### config.mk
export PLATFORM = ihp-sg13g2
export DESIGN_NAME = mul_issue_ctrl
export DESIGN_NICKNAME = d
export VERILOG_FILES = /design/src/rtl/mul_issue_ctrl_pkg.sv /design/src/rtl/mul_issue_ctrl.sv
export SDC_FILE = /design/constraint.sdc
export NUM_CORES = 1
export LEC_CHECK = 0
export BUFFER_PORTS_ARGS = -buffer_cell sg13g2_buf_2
export CAP_MARGIN = 30
export CORE_ASPECT_RATIO = 0.7
export CORE_MARGIN = 20
export CORE_UTILIZATION = 48
export CTS_CLUSTER_DIAMETER = 40
export DETAILED_ROUTE_END_ITERATION = 8
export PLACE_DENSITY = 0.8
export SYNTH_ARGS = -nofsm -noshare
export SYNTH_HDL_FRONTEND = slang
export SYNTH_SLANG_ARGS = --single-unit
### constraint.sdc
create_clock -name Clk -period 1.2 [get_ports Clk]
set_input_delay 0.24 -clock Clk [delete_from_list [all_inputs] [get_ports Clk]]
set_output_delay 0.24 -clock Clk [all_outputs]
set_load 0.01 [all_outputs]
### src/rtl/mul_issue_ctrl_pkg.sv
// mul_issue_ctrl_pkg: shared op/state encodings and widths for the multiplier issue controller
package mul_issue_ctrl_pkg;
    localparam int XLEN = 32;
    localparam int OPW  = 33;
    typedef enum logic [1:0] {OP_MUL = 2'b00, OP_MULH = 2'b01, OP_MULHSU = 2'b10, OP_MULHU = 2'b11} op_e;
    typedef enum logic [2:0] {S_IDLE, S_START, S_ARM, S_WAIT, S_DONE} state_e;
endpackage

### src/rtl/mul_issue_ctrl.sv
// mul_issue_ctrl: sequences one RISC-V multiply through an external 33x33 multiplier, with optional zero bypass
module mul_issue_ctrl
    import mul_issue_ctrl_pkg::*;
#(
    parameter bit ZERO_BYPASS = 1'b1
) (
    input  logic            Clk,
    input  logic            Reset_n,
    input  logic            req_valid,
    output logic            req_ready,
    input  logic [1:0]      req_op,
    input  logic [XLEN-1:0] req_rs1,
    input  logic [XLEN-1:0] req_rs2,
    output logic            resp_valid,
    input  logic            resp_ready,
    output logic [XLEN-1:0] resp_data,
    output logic            busy,
    output logic            mul_Run,
    output logic [OPW-1:0]  mul_A,
    output logic [OPW-1:0]  mul_B,
    input  logic            mul_ready,
    input  logic [OPW-1:0]  mul_Aval,
    input  logic [OPW-1:0]  mul_Bval
);
    state_e          r_state, w_next;
    op_e             r_op, w_op;
    logic [OPW-1:0]  r_a, r_b, w_a, w_b;
    logic [XLEN-1:0] r_data, w_res;
    logic            w_accept, w_byp, w_unused;
    assign w_op     = op_e'(req_op);
    assign w_a      = {(w_op != OP_MULHU) & req_rs1[XLEN-1], req_rs1};
    assign w_b      = {~req_op[1] & req_rs2[XLEN-1], req_rs2};
    assign w_accept = (r_state == S_IDLE) && req_valid;
    assign w_byp    = ZERO_BYPASS && (req_rs1 == '0 || req_rs2 == '0);
    // product is {mul_Aval, mul_Bval}; the high word is product[63:32]
    assign w_res    = (r_op == OP_MUL) ? mul_Bval[XLEN-1:0] : {mul_Aval[XLEN-2:0], mul_Bval[OPW-1]};
    assign w_unused = ^mul_Aval[OPW-1:XLEN-1];
    always_comb begin
        w_next = r_state;
        case (r_state)
            S_IDLE:  w_next = req_valid ? (w_byp ? S_DONE : S_START) : S_IDLE;
            S_START: w_next = S_ARM;
            S_ARM:   w_next = S_WAIT;
            S_WAIT:  w_next = mul_ready ? S_DONE : S_WAIT;
            S_DONE:  w_next = resp_ready ? S_IDLE : S_DONE;
            default: w_next = S_IDLE;
        endcase
    end
    always_ff @(posedge Clk or negedge Reset_n) begin
        if (!Reset_n) begin
            r_state <= S_IDLE;
            r_op    <= OP_MUL;
            r_a     <= '0;
            r_b     <= '0;
            r_data  <= '0;
        end else begin
            r_state <= w_next;
            if (w_accept) begin
                r_op   <= w_op;
                r_a    <= w_a;
                r_b    <= w_b;
                r_data <= '0;
            end
            if (r_state == S_WAIT && mul_ready)
                r_data <= w_res;
        end
    end
    assign req_ready  = (r_state == S_IDLE);
    assign busy       = (r_state != S_IDLE);
    assign mul_Run    = (r_state == S_START);
    assign resp_valid = (r_state == S_DONE);
    assign resp_data  = r_data;
    assign mul_A      = r_a;
    assign mul_B      = r_b;
endmodule
==> After elaboration in Yosys (flattened, before gate mapping) <==
Cells that the tools add are included.
{ "totals": {"ff_bits": 103, "inputBits": 137, "out_inout_bits": 102, "word_cells": 30} }
{ "classes": {"eq_ne": 5, "n_mux": 8, "n_bitwise": 3, "n_reduce_logical": 9} }
{ "op_table": {"columns": ["operator", "n"], "rows": [
  ["$mux 32", 3],
  ["$logic_not 32->1", 2],
  ["$pmux 3 s5", 1],
  ["$mux 3", 4],
  ["$eq 3x2->1 const B", 2],
  ["$eq 3x1->1 const B", 1],
  ["$eq 3x3->1 const B", 1],
  ["$logic_not 3->1", 1],
  ["$reduce_bool 3->1", 1],
  ["$and 1x1->1", 2],
  ["$logic_and 1x1->1", 2],
  ["$logic_not 2->1", 1],
  ["$ne 2x2->1 const B", 1],
  ["$reduce_bool 2->1", 1],
  ["$logic_or 1x1->1", 1],
  ["$not 1->1", 1]
]} }

==> Logic depth before layout (Yosys ltp) <==
Gate-level depths: netlist (run 1).
{ "logic_depth": {"ltp_word": 5, "ltp_mapped": 6, "mapped_depth_nobuf": 4} }

==> Worst setup path before layout (run 1) <==
No wires, ideal clock.
{ "synth_path": {"path_kind": "register to register", "startpoint": "register r_state[0]", "endpoint": "register r_b[10] (netlist: mul_B[10])", "setup_ns": 0.118, "t_arrival_ns": 0.795, "required_time_ns": 1.082, "path_slack_ns": 0.286, "stages_incl_launch_ff": 6, "n_path_buf": 2, "period_less_slack_ns": 0.914, "path_cell_list": "dfrbpq_1 nor3_2 nand2_2 buf_4 buf_4 mux2_1"} }
{ "synth_via": {"elab_chain_cells": 2} }
{ "synth_lines": {"columns": ["item", "line", "rtl"], "rows": [
  ["start: declaration", "mul_issue_ctrl.sv:25", "state_e r_state, w_next;"],
  ["start signal: assignment", "mul_issue_ctrl.sv:57", "r_state <= w_next;"],
  ["$logic_not 3->1", null, null],
  ["via req_ready", "mul_issue_ctrl.sv:10", "output logic req_ready,"],
  ["$logic_and 1x1->1", "mul_issue_ctrl.sv:33", "assign w_accept = (r_state == S_IDLE) && req_valid;"],
  ["end signal: assignment", "mul_issue_ctrl.sv:61", "r_b <= w_b;"],
  ["end: declaration", "mul_issue_ctrl.sv:27", "logic [OPW-1:0] r_a, r_b, w_a, w_b;"]
]} }
The timed path passes the listed nets, and every way through them passes these cells.
A chain may end at the register's enable or synchronous reset.

==> Final worst setup path (run 1) <==
{ "layout_path": {"startpoint": "register r_state[1]", "endpoint": "output port busy"} }
{ "layout_via": {"elab_chain_cells": 1} }
{ "layout_lines": {"columns": ["item", "line", "rtl"], "rows": [
  ["$reduce_bool 3->1", "mul_issue_ctrl.sv:69", "assign busy = (r_state != S_IDLE);"],
  ["end: declaration", "mul_issue_ctrl.sv:17", "output logic busy,"]
]} }
Every way passes these cells.

==> results of run 1 <==
## kinds of logic (layout without fill, tap and decap cells)
| group | after synthesis | count (layout) | share of synthesized area, % |
|---|---|---|---|
| simple gates | 131 | 131 | 13.7 |
| flops | 103 | 103 | 60.7 |
| mux | 98 | 98 | 21.4 |
| buf+inv | 26 | 323 | 3.47 |
| compound gates | 7 | 7 | 0.829 |
## critical path: stages, from the launching register on
cell	delay [ns]
sg13g2_dfrbpq_1	0.22
sg13g2_nor3_2	0.14
sg13g2_buf_1	0.12
sg13g2_inv_1	0.04
sg13g2_buf_2	0.08
## worst paths after layout
check	slack [ns]	cells past startpoint	end
hold reg to reg	0.28	2	resp_data[26]$_DFFE_PN0P_
max in group asynchronous	0.61	3	mul_B[14]$_DFFE_PN0P_
hold / removal	0.14	2	mul_A[19]$_DFFE_PN0P_
setup reg to reg	0.08	5	mul_B[1]$_DFFE_PN0P_
min in group asynchronous	0.19	1	mul_A[10]$_DFFE_PN0P_
setup / recovery	0.07	4	busy
## flip-flops by register name (all words and copies together) (netlist names)
name       flops
mul_A         33
mul_B         33
resp_data     32
r_state        3
r_op           2
## cell usage after synthesis
cell | instances | area (um2)
sg13g2_dfrbpq_1 | 103 | 5050
sg13g2_mux2_1 | 98 | 1780
sg13g2_nand2_1 | 68 | 494
sg13g2_nand3_1 | 32 | 290
sg13g2_nor4_1 | 16 | 174
sg13g2_buf_1 | 7 | 50.8
sg13g2_buf_2 | 7 | 63.5
sg13g2_buf_8 | 5 | 118
sg13g2_inv_1 | 5 | 27.2
sg13g2_and4_1 | 4 | 58.1
sg13g2_o21ai_1 | 3 | 27.2
sg13g2_a21oi_1 | 2 | 18.1
sg13g2_buf_4 | 2 | 29.0
sg13g2_nand2b_1 | 2 | 18.1
sg13g2_nor3_1 | 2 | 18.1
sg13g2_nor3_2 | 2 | 32.7
sg13g2_a21o_1 | 1 | 12.7
sg13g2_a22oi_1 | 1 | 10.8
sg13g2_and2_1 | 1 | 9.07
sg13g2_nand2_2 | 1 | 10.9
sg13g2_nand4_1 | 1 | 10.9
sg13g2_nor2_2 | 1 | 10.9
sg13g2_or2_1 | 1 | 9.07
## cell usage in the layout (no fill, tap or decap)
cell,instances
sg13g2_and4_1,4
sg13g2_o21ai_1,3
sg13g2_nand4_1,1
sg13g2_nand2_1,68
sg13g2_dfrbpq_1,103
sg13g2_nor4_1,16
sg13g2_mux2_1,98
sg13g2_nor3_2,2
sg13g2_nor3_1,2
sg13g2_inv_1,14
sg13g2_nand2_2,1
sg13g2_nand3_1,32
sg13g2_buf_4,3
sg13g2_nand2b_1,2
sg13g2_buf_8,5
sg13g2_buf_2,246
sg13g2_a21o_1,1
sg13g2_nor2_2,1
sg13g2_or2_1,1
sg13g2_buf_16,16
sg13g2_buf_1,39
sg13g2_a21oi_1,2
sg13g2_and2_1,1
sg13g2_a22oi_1,1
## final cells by class
type | instances | area, um2 | area share [%]
Timing Repair Buffer | 292 | 2650 | 23.1
Multi-Input combinational cell | 236 | 2980 | 25.9
Inverter | 5 | 27.2 | 0.237
Sequential cell | 103 | 5050 | 43.9
Clock inverter | 9 | 49.0 | 0.426
Clock buffer | 17 | 749 | 6.51
## metrics by stage
step / area (um2) / total power, mW
2_1_floorplan: 8320 / 9.53
3_3_place_gp: 10700 / 11.4
3_5_place_dp: 10700 / 11.5
4_1_cts: 11500 / 14.6
5_1_grt: 11500 / 15.1
6_report: 11500 / 14.5
## power groups by stage
stage | registers, mW | logic [mW] | clock network, mW
finish | 7.28 | 4.24 | 3.02
global route | 7.39 | 4.52 | 3.18
CTS | 7.29 | 4.25 | 3.04
detailed placement | 7.31 | 4.21 | 0
global placement | 7.23 | 4.14 | 0
floorplan | 7.49 | 2.04 | 0
## layer usage
metal,up-vias,wire length (um),GRT usage [%]
Metal2,1739,10700,22.2
Metal4,0,195,0.0622
Metal1,1956,-,-
Metal3,47,10600,16.6
Metal5,-,0,0
==> insert_results.sql, run 1 <==
INSERT INTO impl_metrics (metric_group, metric, value, unit) VALUES
('grt', 'antenna_found_initial', '0', ''),
('sta', 'final-hold-violation-count', '0', ''),
('floorplan', 'dieHeight', '150', 'um'),
('placement', 'preCtsSetupSlack', '0.0619', 'ns'),
('floorplan', 'core', '16600', 'um2'),
('floorplan', 'initial_core_util', '50.1', '%'),
('floorplan', 'n_tap_cell', '0', ''),
('synth', 'synth.yosys.seq_area_share', '60.7', '%'),
('job', 'count_of_maximum_capacitance_violations', '0', ''),
('synth', 'synth_warnings', '1', ''),
('floorplan', 'std_cell_rows', '28', ''),
('floorplan', 'total_die_area', '29600', 'um2'),
('sta', 'rsz0062_at_grt', 'false', ''),
('drt', 'dr.pass1.iters', '4', ''),
('final_layout', 'antenna_cells', '0', ''),
('placement', 'dp_cells', '636', ''),
('final_layout', 'final.fill_count', '756', ''),
('floorplan', 'num_io_pins', '239', ''),
('final_layout', 'flow.area_growth_from_synthesis', '38.4', '%'),
('final_layout', 'final_cell_count_without_fillers', '662', ''),
('synth', 'syn_area', '8320', 'um2'),
('sta', 'transition_time_at_the_pin_with_the_least_slew_margin', '0.300', 'ns'),
('clocking', 'ctsLongestPathBuffers', '2', ''),
('grt', 'grt_first_pass_wirelength', '31000', 'um'),
('clocking', 'post_cts_resize_count', '0', ''),
('power', 'power_switching_share', '23.8', '%'),
('sta', 'setup_violations', '0', ''),
('power', 'comb_power_share', '29.2', '%'),
('grt', 'track_usage', '9.54', '%'),
('critical_path', 'worstPathArrival', '0.89', 'ns'),
('sta', 'timing.slew.headroom', '88.0', '%'),
('drt', 'totalWireLength', '21500', 'um'),
('sta', 'max_freq', '887', 'MHz'),
('clocking', 'cts_tree', 'done', ''),
('sta', 'min_period_over_period', '94.0', '%'),
('power', 'switching_power', '3.46', 'mW'),
('critical_path', 'setup.worst_path.start_class', 'flop', ''),
('sta', 'worst_slack', '0.0721', 'ns'),
('placement', 'final_replace_weighted_congestion', '0.616', ''),
('power', 'leakage_power', '418', 'nW'),
('floorplan', 'die_width', '197', 'um'),
('critical_path', 'ws_path_type', 'flop to primary output', ''),
('synth', 'number_of_different_library_cells_in_the_post_synthesis_netlist', '23', ''),
('clocking', 'clkLatencyLatePin', '0.29', 'ns'),
('synth', 'postSynthCellCount', '365', ''),
('clocking', 'post-cts-setup-buffers', '0', ''),
('drt', 'routedWlPerCell', '32.5', 'um'),
('synth', 'average_cell_area_after_synthesis', '22.8', 'um2'),
('worst_hold_path', 'worstHoldStart', 'req_rs1[19]', ''),
('clocking', 'post_cts_hold_buffers', '0', ''),
('power', 'power.share.clock', '20.7', '%'),
('synth', 'yosys_register_bits', '103', ''),
('drt', 'vias', '3742', ''),
('sta', 'fin_hold_ws', '0.144', 'ns'),
('sta', 'slew_viol_final', '0', ''),
('drt', 'detail-route-antenna-nets', '0', ''),
('run_status', 'run_status', 'finished with violations', ''),
('critical_path', 'timing.critical_path.from', 'r_state[1]$_DFF_PN0_', ''),
('placement', 'port_buffers', '236', ''),
('final_layout', 'layout.core_utilization', '69.3', '%'),
('run_status', 'violations_in_the_final_reports', 'fanout limit', ''),
('grt', 'grt_overflow_total', '0', ''),
('sta', 'setup_total_negative_slack', '0', 'ns'),
('sta', 'drv_fanout', '1', ''),
('final_layout', 'nets', '792', ''),
('clocking', 'numClockSinks', '103', ''),
('critical_path', 'largest_fanout_of_any_net_on_the_critical_path', '5', ''),
('power', 'p_int', '11.1', 'mW'),
('final_layout', 'drive_above_1_share', '41.4', '%'),
('placement', 'place.detailed.hpwl', '18000', 'um'),
('critical_path', 'worst_r2r_startpoint', 'r_state[1]$_DFF_PN0_', '');
(Power assumes the default switching activity.)
==> run 2: changes to the inputs <==
--- a/config.mk
+++ b/config.mk
@@ -9,10 +9,10 @@
 export CAP_MARGIN = 30
 export CORE_ASPECT_RATIO = 0.7
 export CORE_MARGIN = 20
-export CORE_UTILIZATION = 48
+export CORE_UTILIZATION = 43
 export CTS_CLUSTER_DIAMETER = 40
 export DETAILED_ROUTE_END_ITERATION = 8
-export PLACE_DENSITY = 0.8
+export PLACE_DENSITY = 0.76
 export SYNTH_ARGS = -nofsm -noshare
 export SYNTH_HDL_FRONTEND = slang
 export SYNTH_SLANG_ARGS = --single-unit
==> constraint.sdc (replaced) <==
create_clock -name Clk -period 1 [get_ports Clk]
set_input_delay 0.2 -clock Clk [delete_from_list [all_inputs] [get_ports Clk]]
set_output_delay 0.2 -clock Clk [all_outputs]
set_load 0.01 [all_outputs]
==> run 2 against run 1 <==
Against the previous run: the flow finishes with violations (fanout limit, setup timing); cell count rose by 9.7%; die area grew 8.8%; combinational power is 36% higher; sequential power grew 20%; sequential share of layout area is 3.2 points lower; core utilization down 3.2 points; non-clock buffer count increased by 64; clock skew down 0.0043 ns; critical path depth unchanged; wire length increased by 4.8%; clock-buffer cell count stayed put; largest power group unchanged.
==> insert_results.sql, run 2 (synthesized netlist as in run 1, its figures left out) <==
INSERT INTO impl_metrics (metric_group, metric, value, unit) VALUES
('sta', 'max_freq', '966', 'MHz'),
('sta', 'setup_violations', '6', ''),
('drt', 'vias', '4017', ''),
('clocking', 'tritoncts_buffers', '17', ''),
('floorplan', 'dieHeight', '156', 'um'),
('floorplan', 'n_tap_cell', '0', ''),
('grt', 'track_usage', '8.96', '%'),
('drt', 'drc_errors', '0', ''),
('sta', 'slew_viol_final', '0', ''),
('drt', 'routedWlPerCell', '31.1', 'um'),
('power', 'leakage_power', '508', 'nW'),
('critical_path', 'largest_fanout_of_any_net_on_the_critical_path', '3', ''),
('placement', 'dp_cells', '691', ''),
('floorplan', 'die_width', '206', 'um'),
('sta', 'fin_crit', '1.04', 'ns'),
('sta', 'rsz0062_at_grt', 'true', ''),
('critical_path', 'setup.worst_path.start_class', 'flop', ''),
('final_layout', 'antenna_cells', '0', ''),
('placement', 'place.detailed.hpwl', '18500', 'um'),
('drt', 'dr.pass1.iters', '4', ''),
('final_layout', 'final.fill_count', '875', ''),
('final_layout', 'layout_commonest_cell', 'sg13g2_buf_2', ''),
('run_status', 'violations_in_the_final_reports', 'fanout limit, setup timing', ''),
('critical_path', 'worst_setup_path_end_kind', 'primary output', ''),
('clocking', 'numClockSinks', '103', ''),
('placement', 'final_replace_weighted_congestion', '0.623', ''),
('final_layout', 'mostFrequentLayoutCells', '258 x sg13g2_buf_2, 101 x sg13g2_dfrbpq_1, 98 x sg13g2_mux2_1, 73 x sg13g2_buf_1, 68 x sg13g2_nand2_1', ''),
('grt', 'first_global_vias', '4492', ''),
('drt', 'detail-route-antenna-nets', '0', ''),
('worst_hold_path', 'min_path_type', 'input port to flop', ''),
('final_layout', 'final_cell_count_without_fillers', '726', ''),
('sta', 'worst_slack', '-0.0350', 'ns'),
('final_layout', 'nets', '856', ''),
('sta', 'transition_time_at_the_pin_with_the_least_slew_margin', '0.262', 'ns'),
('final_layout', 'flow.area_growth_from_synthesis', '49.2', '%'),
('drt', 'detail_route.iter0.violations', '117', ''),
('placement', 'port_buffers', '236', ''),
('grt', 'antenna_found_initial', '0', ''),
('floorplan', 'core', '18800', 'um2'),
('grt', 'grt_first_pass_wirelength', '32000', 'um'),
('clocking', 'clk_pin_slew_worst_paths', '0.03', 'ns'),
('power', 'cellPowerDensity', '1460', 'nW/um2'),
('drt', 'avgViaCountPerCell', '5.53', ''),
('grt', 'grt_start_max_net_pins', '17', ''),
('grt', 'grt_overflow_total', '0', ''),
('sta', 'fin_skew', '0.00381', 'ns'),
('sta', 'drv_fanout', '1', ''),
('floorplan', 'num_io_pins', '239', ''),
('clocking', 'clkLatencyLatePin', '0.29', 'ns'),
('clocking', 'post_cts_hold_buffers', '0', ''),
('sta', 'final-hold-violation-count', '0', ''),
('power', 'totalPowerFinal', '18.1', 'mW'),
('final_layout', 'drive_above_1_share', '42.8', '%'),
('run_status', 'run_status', 'finished with violations', ''),
('drt', 'totalWireLength', '22600', 'um'),
('critical_path', 'worstPathArrival', '0.84', 'ns'),
('sta', 'min_period_over_period', '104', '%'),
('clocking', 'clock_tree.root_cell', 'sg13g2_buf_8', ''),
('clocking', 'ctsLongestPathBuffers', '2', ''),
('floorplan', 'std_cell_rows', '30', ''),
('floorplan', 'initial_core_util', '44.3', '%'),
('critical_path', 'ws_path_type', 'flop to primary output', ''),
('clocking', 'cts-htree-levels', '4', ''),
('sta', 'timing.slew.headroom', '89.5', '%'),
('clocking', 'cts_tree', 'done', ''),
('job', 'count_of_maximum_capacitance_violations', '0', ''),
('floorplan', 'total_die_area', '32200', 'um2'),
('power', 'worst_ir_drop_vdd', '0.0153', 'V'),
('critical_path', 'worst-endpoint-required', '0.80', 'ns');
-- run 2: report_power, final --
part | total [mW] | internal [mW] | switching (mW)
sequential | 8.72 | 8.10 | 0.613
combinational | 5.76 | 3.31 | 2.45
clock | 3.61 | 2.42 | 1.19
-- run 2: repair_timing --
action / in CTS / in global routing
pin swaps: 3 / 1
setup endpoints to repair: 35 / 63
gates resized for setup: 14 / 26
setup buffers: 4 / 6
-- run 2: per-layer routing --
layer / GRT usage [%] / vias to the layer above / wire length (um)
Metal1: - / 2085 / -
Metal5: 0 / - / 0
Metal4: 0.0567 / 0 / 141
Metal2: 18.9 / 1895 / 10600
Metal3: 17.0 / 37 / 11800
-- run 2: final timing paths --
check	start	end	slack, ns	cells after the start
worst max register to register	r_state[0]$_DFF_PN0_	resp_data[9]$_DFFE_PN0P_	-0.01	8
worst min register to register	resp_data[4]$_DFFE_PN0P_	resp_data[4]$_DFFE_PN0P_	0.28	2
max in group asynchronous	Reset_n	mul_A[22]$_DFFE_PN0P_	0.28	4
worst min-delay path	req_rs2[21]	mul_B[21]$_DFFE_PN0P_	0.10	2
worst max-delay path	r_state[0]$_DFF_PN0_	busy	-0.04	4
min in group asynchronous	Reset_n	resp_data[5]$_DFFE_PN0P_	0.16	1
-- run 2: critical path, stage by stage (launching register included) --
cell and delay (ns):
sg13g2_dfrbpq_2 0.19, sg13g2_nor3_2 0.13, sg13g2_buf_2 0.12, sg13g2_inv_2 0.04
sg13g2_buf_8 0.07
-- run 2: cell type report --
| cell class | count | area, um2 | area share [%] |
|---|---|---|---|
| clock buffers | 17 | 749 | 6.04 |
| clock inverters | 9 | 49.0 | 0.395 |
| inverters | 5 | 36.3 | 0.292 |
| multi-input cells | 236 | 3000 | 24.2 |
| flip-flops and latches | 103 | 5050 | 40.7 |
| repair buffers | 356 | 3530 | 28.4 |
-- run 2: per-stage QoR --
| stage | hold slack, ns | setup WS, ns | utilization [%] | instance area (um2) | setup TNS, ns |
|---|---|---|---|---|---|
| 3_5_place_dp | 0.279 | -0.181 | 59.8 | 11200 | -0.848 |
| 4_1_cts | 0.0883 | -0.0517 | 64.6 | 12100 | -0.165 |
| 3_3_place_gp | 0.272 | -0.211 | 59.7 | 11200 | -0.395 |
| 6_report | 0.104 | -0.0350 | 66.1 | 12400 | -0.0990 |
| 2_1_floorplan | 0.287 | 0.0863 | - | 8320 | 0 |
| 5_1_grt | 0.0846 | -0.0850 | 66.1 | 12400 | -0.839 |
